File: src/rtl/equation_result_acc.sv
// Batch accumulator for the 5-bit z results of the z = x*x + 2*x + y stage.
// Define EQ_ACC_MINMAX_EN to also track the batch minimum and maximum.
module equation_result_acc #(
  parameter  int DATA_W    = 5,
  parameter  int N_SAMPLES = 8,
  localparam int SUM_W     = DATA_W + $clog2(N_SAMPLES)
) (
  input  logic              clk,
  input  logic              rst_n,
  input  logic              start,
  input  logic              clear,
  input  logic [DATA_W-1:0] in_data,
  input  logic              in_valid,
  output logic              in_ready,
  output logic [SUM_W-1:0]  out_sum,
  output logic [DATA_W-1:0] out_min,
  output logic [DATA_W-1:0] out_max,
  output logic              out_valid,
  input  logic              out_ready,
  output logic              busy
);

  localparam int CNT_W = $clog2(N_SAMPLES + 1);

  typedef enum logic [1:0] {
    IDLE  = 2'd0,
    ACCUM = 2'd1,
    DONE  = 2'd2
  } state_e;

  state_e             state_q, state_d;
  logic [CNT_W-1:0]   count_q, count_d;
  logic [SUM_W-1:0]   sum_q, sum_d;
  logic               in_ready_q, in_ready_d;
  logic               out_valid_q, out_valid_d;
  logic               busy_q, busy_d;
  logic               accept_s, last_s, init_s, flush_s;

  // Next-state, accumulation and registered handshake outputs
  always_comb begin
    accept_s = in_valid & (state_q == ACCUM);
    last_s   = accept_s & (count_q == CNT_W'(N_SAMPLES - 1));
    init_s   = ~clear & start & (state_q == IDLE);
    // clear and the result handshake both discard the batch contents
    flush_s  = clear | ((state_q == DONE) & out_ready);

    state_d = state_q;
    count_d = count_q;
    sum_d   = sum_q;

    if (clear) begin
      state_d = IDLE;
    end else begin
      case (state_q)
        IDLE:    if (start)     state_d = ACCUM; else state_d = IDLE;
        ACCUM:   if (last_s)    state_d = DONE;  else state_d = ACCUM;
        DONE:    if (out_ready) state_d = IDLE;  else state_d = DONE;
        default: state_d = IDLE;
      endcase
    end

    if (flush_s || init_s) begin
      count_d = {CNT_W{1'b0}};
      sum_d   = {SUM_W{1'b0}};
    end else if (accept_s) begin
      count_d = count_q + CNT_W'(1);
      sum_d   = sum_q + {{(SUM_W-DATA_W){1'b0}}, in_data};
    end else begin
      count_d = count_q;
      sum_d   = sum_q;
    end

    in_ready_d  = (state_d == ACCUM);
    out_valid_d = (state_d == DONE);
    busy_d      = (state_d != IDLE);
  end

  // Control FSM and sum registers
  always_ff @(posedge clk or negedge rst_n) begin
    if (!rst_n) begin
      state_q     <= IDLE;
      count_q     <= {CNT_W{1'b0}};
      sum_q       <= {SUM_W{1'b0}};
      in_ready_q  <= 1'b0;
      out_valid_q <= 1'b0;
      busy_q      <= 1'b0;
    end else begin
      state_q     <= state_d;
      count_q     <= count_d;
      sum_q       <= sum_d;
      in_ready_q  <= in_ready_d;
      out_valid_q <= out_valid_d;
      busy_q      <= busy_d;
    end
  end

  assign in_ready  = in_ready_q;
  assign out_valid = out_valid_q;
  assign busy      = busy_q;
  assign out_sum   = sum_q;

`ifdef EQ_ACC_MINMAX_EN
  logic [DATA_W-1:0] min_q, min_d, max_q, max_d;

  // Running extremes, restarted together with the sum
  always_comb begin
    min_d = min_q;
    max_d = max_q;
    if (flush_s || init_s) begin
      min_d = {DATA_W{1'b1}};
      max_d = {DATA_W{1'b0}};
    end else if (accept_s) begin
      if (in_data < min_q) min_d = in_data; else min_d = min_q;
      if (in_data > max_q) max_d = in_data; else max_d = max_q;
    end else begin
      min_d = min_q;
      max_d = max_q;
    end
  end

  // Extreme registers
  always_ff @(posedge clk or negedge rst_n) begin
    if (!rst_n) begin
      min_q <= {DATA_W{1'b1}};
      max_q <= {DATA_W{1'b0}};
    end else begin
      min_q <= min_d;
      max_q <= max_d;
    end
  end

  assign out_min = min_q;
  assign out_max = max_q;
`else
  assign out_min = {DATA_W{1'b1}};
  assign out_max = {DATA_W{1'b0}};
`endif

endmodule
File: config.mk
export PLATFORM = asap7
export DESIGN_NAME = equation_result_acc
export DESIGN_NICKNAME = d
export VERILOG_FILES = /design/src/rtl/equation_result_acc.sv
export SDC_FILE = /design/constraint.sdc
export NUM_CORES = 1
export LEC_CHECK = 0
export ABC_AREA = 1
export BUFFER_PORTS_ARGS = -buffer_cell BUFx2_ASAP7_75t_R
export CORE_MARGIN = 1.5
export CORE_UTILIZATION = 45
export CORNER = BC
export DETAILED_ROUTE_END_ITERATION = 8
export PLACE_DENSITY_LB_ADDON = 0.3
export SLEW_MARGIN = 20
export SYNTH_ARGS = -nofsm -noshare
export SYNTH_HDL_FRONTEND = slang
export SYNTH_SLANG_ARGS = --single-unit
File: constraint.sdc
# times in ps, capacitances in fF
create_clock -name clk -period 182 [get_ports clk]
set_input_delay 18.2 -clock clk [delete_from_list [all_inputs] [get_ports clk]]
set_output_delay 18.2 -clock clk [all_outputs]
set_load 2 [all_outputs]
==> flow_metrics.py, run 1 <==
metrics = {
    "synthesis": {
        "yosys_register_bits": 15,
        "synth_fa_ha_area_frac": 0.0126,
        "yosys-top-cells-count": "INVx1, DFFASRHQNx1, NOR2x1",
        "synth_top_area_frac": 0.351,
        "syn_inst": 128,
        "syn_area_sq_um": 16.2,
        "synth_top_area_cell": "DFFASRHQNx1",
        "synth_comb_area_leader": "simple AND/OR/NAND/NOR gates",
        "yosys_warnings": 1,
        "yosysMostFrequentCell": "INVx1",
        "syn_area_per_cell_sq_um": 0.127,
        "synth_compound_area_frac": 0.193,
        "synthTopCellsByArea": "DFFASRHQNx1, NOR2x1, OAI21x1",
        "seq_area_frac_synth": 0.351,
        "synthArstFlopShare": 1.00,
        "synth.distinct_cells": 29,
        "ys.flop_type": "DFFASRHQNx1",
        "synth-simple-area-share": 0.257,
        "synth_xor_area_frac": 0.0396,
    },
    "die": {
        "die_area_sq_um": 81.0,
        "rows": 21,
        "start_util": 0.481,
        "die_w_microns": 9.00,
        "core_sq_um": 33.7,
        "fp.dieH_microns": 9.00,
        "io_pins": 32,
    },
    "grt": {
        "grt_pass1_vias": 1163,
        "grt_usage": 0.0501,
        "grt_pass1_wl_microns": 510,
        "grt_max_degree": 16,
        "gr-total-overflow": 0,
    },
    "critical_path": {
        "cp-end-kind": "flip-flop",
        "critPathLaunch": "out_sum[1]",
        "cp_max_fo": 4,
        "crit_type": "flip-flop to flip-flop",
        "cp.arrival_ps": 193,
        "crit_required_ps": 201,
        "r2r-end": "out_sum[7]",
        "critPathLaunchType": "flip-flop",
        "reg2reg_depth": 9,
        "r2r_start": "out_sum[1]",
        "r2r_setup_slack_ps": 8,
    },
    "sta": {
        "rsz0062_at_grt": "false",
        "fin_skew_ps": 2.12,
        "maxSlewViolCount": 0,
        "hold_slack_ps": 1.36,
        "max_slew.worst_pin.slew_ps": 51.9,
        "clock.fmax_ghz": 5.75,
        "hold_viol_final": 0,
        "fin_tns_setup_ps": 0,
        "slew_headroom": 0.838,
        "setup_viol": 0,
        "fin_crit_ps": 174,
        "layout_setup_ws_ps": 7.98,
        "finalCritPeriodShare": 0.956,
    },
    "detailed_routing": {
        "drcViolationCount": 0,
        "wire_per_inst_microns": 1.42,
        "drtIter0Drc": 10,
        "drtPass1Iterations": 3,
        "antenna_left": 0,
        "viasPerCell": 5.31,
        "vias": 1148,
        "wirelength_microns": 307,
    },
    "placement": {
        "port_buffers": 21,
        "post-dp-hpwl_microns": 260,
        "globalplace.congestion": 0.499,
        "dp_slack_ps": 5.42,
    },
    "hold_path": {
        "min_path_type": "input port to async pin",
    },
    "cells_and_area": {
        "seq_area_sq_um": 5.69,
        "fillers": 185,
        "drive_above_1_share": 0.328,
        "diodes": 0,
        "syn2layout_area_growth_pct": 24.0,
        "multiInputGateArea_sq_um": 8.15,
        "nNetsFinal": 187,
    },
    "clock_network": {
        "cts.sinks": 15,
        "numCtsBuffers": 3,
        "clk_latency_ps": 32,
        "cts_resized": 0,
        "clockBufferDepth": 2,
        "cts_tree": "built",
        "clk_pin_slew_ps": 20,
        "cts_max_level": 1,
        "root_buffer": "BUFx2",
    },
    "power_and_ir_drop": {
        "p_leak_nw": 10.1,
        "power.density_mw_per_mm2": 10600,
        "max-vdd-ir-drop_v": 0.00279,
    },
    "status": {
        "status": "finished clean",
    },
    "job": {
        "timing.max_cap.violations": 0,
    },
}
[what timing repair did]
action / 4_1_cts / 5_1_grt
endpoints found under the setup margin: 0 / 3
endpoints found under the hold margin: 18 / 0
setup buffers: 0 / 2
hold buffers: 2 / 0
[state kept, by name, summed over array words and instances, names as in the netlist]
register   cells
busy           1
out_sum        8
out_valid      1
in_ready       1
count_q        4
[final cells by class]
type,instances,area share
tie cells,25,0.0544
repair buffers,31,0.118
well taps,42,0.0609
inverters,26,0.0638
clock buffers,4,0.0145
multi-input cells,73,0.405
flip-flops and latches,15,0.283
[report_power, final]
group	internal (W)	switching, W
Combinational	0.0000262	0.0000396
Clock	0.0000293	0.0000408
Sequential	0.0000746	0.00000210
Total	0.000130	0.0000825
[worst max-delay path by stage]
stage / endpoint / cells past startpoint
floorplan: out_sum[7] / 9
global placement: out_sum[7] / 7
detailed placement: out_sum[7] / 7
CTS: out_sum[7] / 7
global route: out_sum[7] / 9
finish: out_sum[7] / 9
[metal layers]
| layer | GRT usage | wire, microns |
|---|---|---|
| M7 | 0 | 0 |
| M6 | 0 | 0 |
| M2 | 0.0977 | 106 |
| M3 | 0.100 | 150 |
| M5 | 0.0252 | 20 |
| M4 | 0.0233 | 31 |
[critical path, stage by stage, from the launching register on]
cell and delay [ps]:
DFFASRHQNx1 48, INVx2 13, FAx1 18, INVx1 13, OAI21x1 13, NOR3x1 10, OAI21x1 16, OAI21x1 13
NAND2x1 9, NOR2x1 7
[stage by stage]
step / cell area (sq um) / utilization / total power, W / std cells
finish: 20.1 / 0.597 / 0.000213 / 216
global placement: 19.5 / 0.579 / 0.000141 / 208
detailed placement: 19.5 / 0.579 / 0.000142 / 208
global route: 20.1 / 0.597 / 0.000222 / 216
floorplan: 17.2 / - / 0.000129 / 151
CTS: 19.9 / 0.592 / 0.000213 / 214
[layout by cell type (no fill, tap or decap), drive strengths merged, types with 2 or more instances in the layout]
cell	n
INV	26
OA21	5
BUF	35
NAND2	6
AND3	8
XOR2	3
TIEHI	20
AO21	5
NOR2	15
DFFASRHQN	15
NAND3	3
AND2	5
AOI21	6
NOR3	2
AO22	2
TIELO	5
OAI21	8
[cells by family (layout without fill, tap and decap cells)]
| group | Yosys count | in the layout |
|---|---|---|
| AND/OR/NAND/NOR | 40 | 40 |
| adder cells (fa/ha/maj) | 1 | 1 |
| other | 2 | 25 |
| AO/OA/AOI/OAI | 28 | 28 |
| buffers and inverters | 38 | 61 |
| flip-flops | 15 | 15 |
| XOR/XNOR | 4 | 4 |
Note: power is estimated with default switching activity, not from simulation.
==> run 2, diff against run 1 <==
--- a/config.mk
+++ b/config.mk
@@ -5,7 +5,6 @@
 export SDC_FILE = /design/constraint.sdc
 export NUM_CORES = 1
 export LEC_CHECK = 0
-export ABC_AREA = 1
 export BUFFER_PORTS_ARGS = -buffer_cell BUFx2_ASAP7_75t_R
 export CORE_MARGIN = 1.5
 export CORE_UTILIZATION = 45
==> flow_metrics.py, run 2 <==
metrics = {
    "cells_and_area": {
        "finalInstanceArea_sq_um": 23.7,
        "final_util": 0.599,
        "finalNonFillerCells": 244,
        "drive_above_1_share": 0.424,
        "multiInputGateArea_sq_um": 10.5,
        "largest_register_ffs": 8,
        "seq_area_sq_um": 5.69,
        "syn2layout_area_growth_pct": 27.4,
        "nNetsFinal": 211,
        "mostFrequentLayoutCell": "BUFx2",
        "final_cell_mix": "BUFx2, TIEHIx1, INVx1",
        "fillers": 239,
        "diodes": 0,
    },
    "detailed_routing": {
        "wirelength_microns": 404,
        "drtIter0Drc": 14,
        "viasPerCell": 6.08,
        "drcViolationCount": 0,
        "wl_m4_microns": 28,
        "drtPass1Iterations": 2,
        "routed-wl-m3_microns": 205,
        "vias": 1484,
        "wire_per_inst_microns": 1.66,
        "antenna_left": 0,
        "m2Wirelength_microns": 151,
    },
    "synthesis": {
        "synthTopCellsByArea": "DFFASRHQNx1, AND3x1, AOI211x1",
        "yosysMostFrequentCell": "INVx1",
        "synth.distinct_cells": 34,
        "yosys-top-cells-count": "INVx1, DFFASRHQNx1, BUFx2",
        "synth_top_area_cell": "DFFASRHQNx1",
        "synthArstFlopShare": 1.00,
        "seq_area_frac_synth": 0.306,
        "syn_inst": 144,
        "yosys_warnings": 1,
        "ys.flop_type": "DFFASRHQNx1",
        "syn_area_sq_um": 18.6,
        "synth_top_area_frac": 0.306,
        "yosys_register_bits": 15,
        "syn_area_per_cell_sq_um": 0.129,
    },
    "die": {
        "io_pins": 32,
        "rows": 23,
        "die_area_sq_um": 88.9,
        "core_sq_um": 39.6,
        "start_util": 0.470,
        "die_w_microns": 9.43,
        "fp.dieH_microns": 9.43,
    },
    "sta": {
        "fin_crit_ps": 187,
        "layout_setup_ws_ps": -5.30,
        "fin_tns_setup_ps": -14.9,
        "maxSlewViolCount": 0,
        "rsz0062_at_grt": "true",
        "setup_viol": 3,
        "fin_skew_ps": 2.29,
        "slew_headroom": 0.855,
        "hold_viol_final": 0,
        "max_slew.worst_pin.slew_ps": 46.4,
        "clock.fmax_ghz": 5.34,
        "finalCritPeriodShare": 1.03,
    },
    "grt": {
        "grt_pass1_vias": 1423,
        "top_usage_layer": "M3",
        "grt_util_m3": 0.118,
        "grtUsagem4": 0.0208,
        "gr-total-overflow": 0,
        "use_m2": 0.113,
        "grt_pass1_wl_microns": 639,
        "grt_usage": 0.0561,
        "grt_max_degree": 12,
    },
    "critical_path": {
        "cp_max_fo": 3,
        "max_stage_delay_ps": 51,
        "critPathSlowestCell": "DFFASRHQNx1",
        "cp.arrival_ps": 209,
        "worstPathCellList": "INVx2 -> AND2x4 -> FAx1 -> INVx1 -> AND3x1 -> AO221x1 -> AO31x2 -> AND3x1",
        "crit_path_frequent_cell": "AND3x1",
        "cp-end-kind": "flip-flop",
        "crit_required_ps": 203,
        "crit_type": "flip-flop to flip-flop",
        "critPathLaunchType": "flip-flop",
    },
    "clock_network": {
        "numCtsBuffers": 3,
        "clockBufferDepth": 2,
        "clk_pin_slew_ps": 23,
        "clk_latency_ps": 33,
        "cts.sinks": 15,
        "cts_tree": "built",
        "root_buffer": "BUFx2",
        "cts_max_level": 1,
    },
    "power_and_ir_drop": {
        "power.density_mw_per_mm2": 11300,
        "p_leak_nw": 13.1,
        "max-vdd-ir-drop_v": 0.00362,
    },
    "placement": {
        "dp_slack_ps": -3.36,
        "placement.cell_area_sq_um": 22.3,
        "port_buffers": 21,
        "place_inst": 230,
        "globalplace.congestion": 0.510,
        "post-dp-hpwl_microns": 324,
    },
    "job": {
        "timing.max_cap.violations": 0,
    },
    "status": {
        "violations": "setup timing",
        "status": "finished, violations left",
    },
    "hold_path": {
        "min_path_type": "input port to flip-flop",
    },
}
## run 2: critical path: cells and delay by family (launching register included)
| kind | cells | cell delay [ps] |
|---|---|---|
| AND/OR/NAND/NOR | 3 | 52 |
| flip-flops | 1 | 51 |
| AO/OA/AOI/OAI | 2 | 37 |
| buffers and inverters | 2 | 20 |
| adder cells (fa/ha/maj) | 1 | 15 |
## run 2: cell type report
cell class | instances | area share
clock buffers | 4 | 0.0191
well taps | 46 | 0.0566
repair buffers | 43 | 0.151
inverters | 22 | 0.0455
multi-input cells | 89 | 0.442
flip-flops and latches | 15 | 0.240
tie cells | 25 | 0.0462
## run 2: per-layer routing
| metal | share of wire | vias to the layer above |
|---|---|---|
| M1 | - | 571 |
| M2 | 0.37 | 825 |
| M3 | 0.51 | 65 |
| M4 | 0.069 | 23 |
| M5 | 0.047 | 0 |
| M6 | 0 | 0 |
| M7 | 0 | - |
## run 2: through the flow
step / hold slack [ps] / power [W]
floorplan: 1.30 / 0.000143
global placement: 24.1 / 0.000158
global route: 0.862 / 0.000276
CTS: 1.45 / 0.000265
detailed placement: 24.5 / 0.000159
finish: 1.17 / 0.000268
## run 2: cells by family after synthesis
logic type,after synthesis,share of synthesized area
xor gates and xnor gates,4,0.0345
adders and majority gates,2,0.0180
DFF,15,0.306
other,2,0.00470
buffers and inverters,38,0.132
and+or+nand+nor,47,0.228
AOI/OAI and AO/OA,36,0.277
## run 2: path summary, 6_finish.rpt
check	slack, ps	cells past startpoint	to	startpoint
max	-5	8	out_sum[6]	out_sum[0]
min	1	3	out_valid	out_ready
max reg2reg	-5	8	out_sum[6]	out_sum[0]
min reg2reg	50	2	count_q[2]	count_q[2]
max in group asynchronous	140	4	out_sum[4]	rst_n
min in group asynchronous	2	3	out_sum[3]	rst_n
## run 2: power breakdown
group	leakage, nW	total [W]	internal (W)	switching (W)
logic	11.2	0.0000838	0.0000378	0.0000460
clock network	0.359	0.000105	0.0000593	0.0000457
registers	1.53	0.0000795	0.0000758	0.00000362
## run 2: repair_timing
| action | in CTS | in global routing |
|---|---|---|
| setup buffers | 4 | 3 |
| resized for setup | 0 | 2 |
| hold buffers | 4 | 0 |
| gates cloned | 0 | 0 |
| pin swaps | 7 | 9 |
| endpoints found under the setup margin | 4 | 8 |
| endpoints found under the hold margin | 16 | 0 |
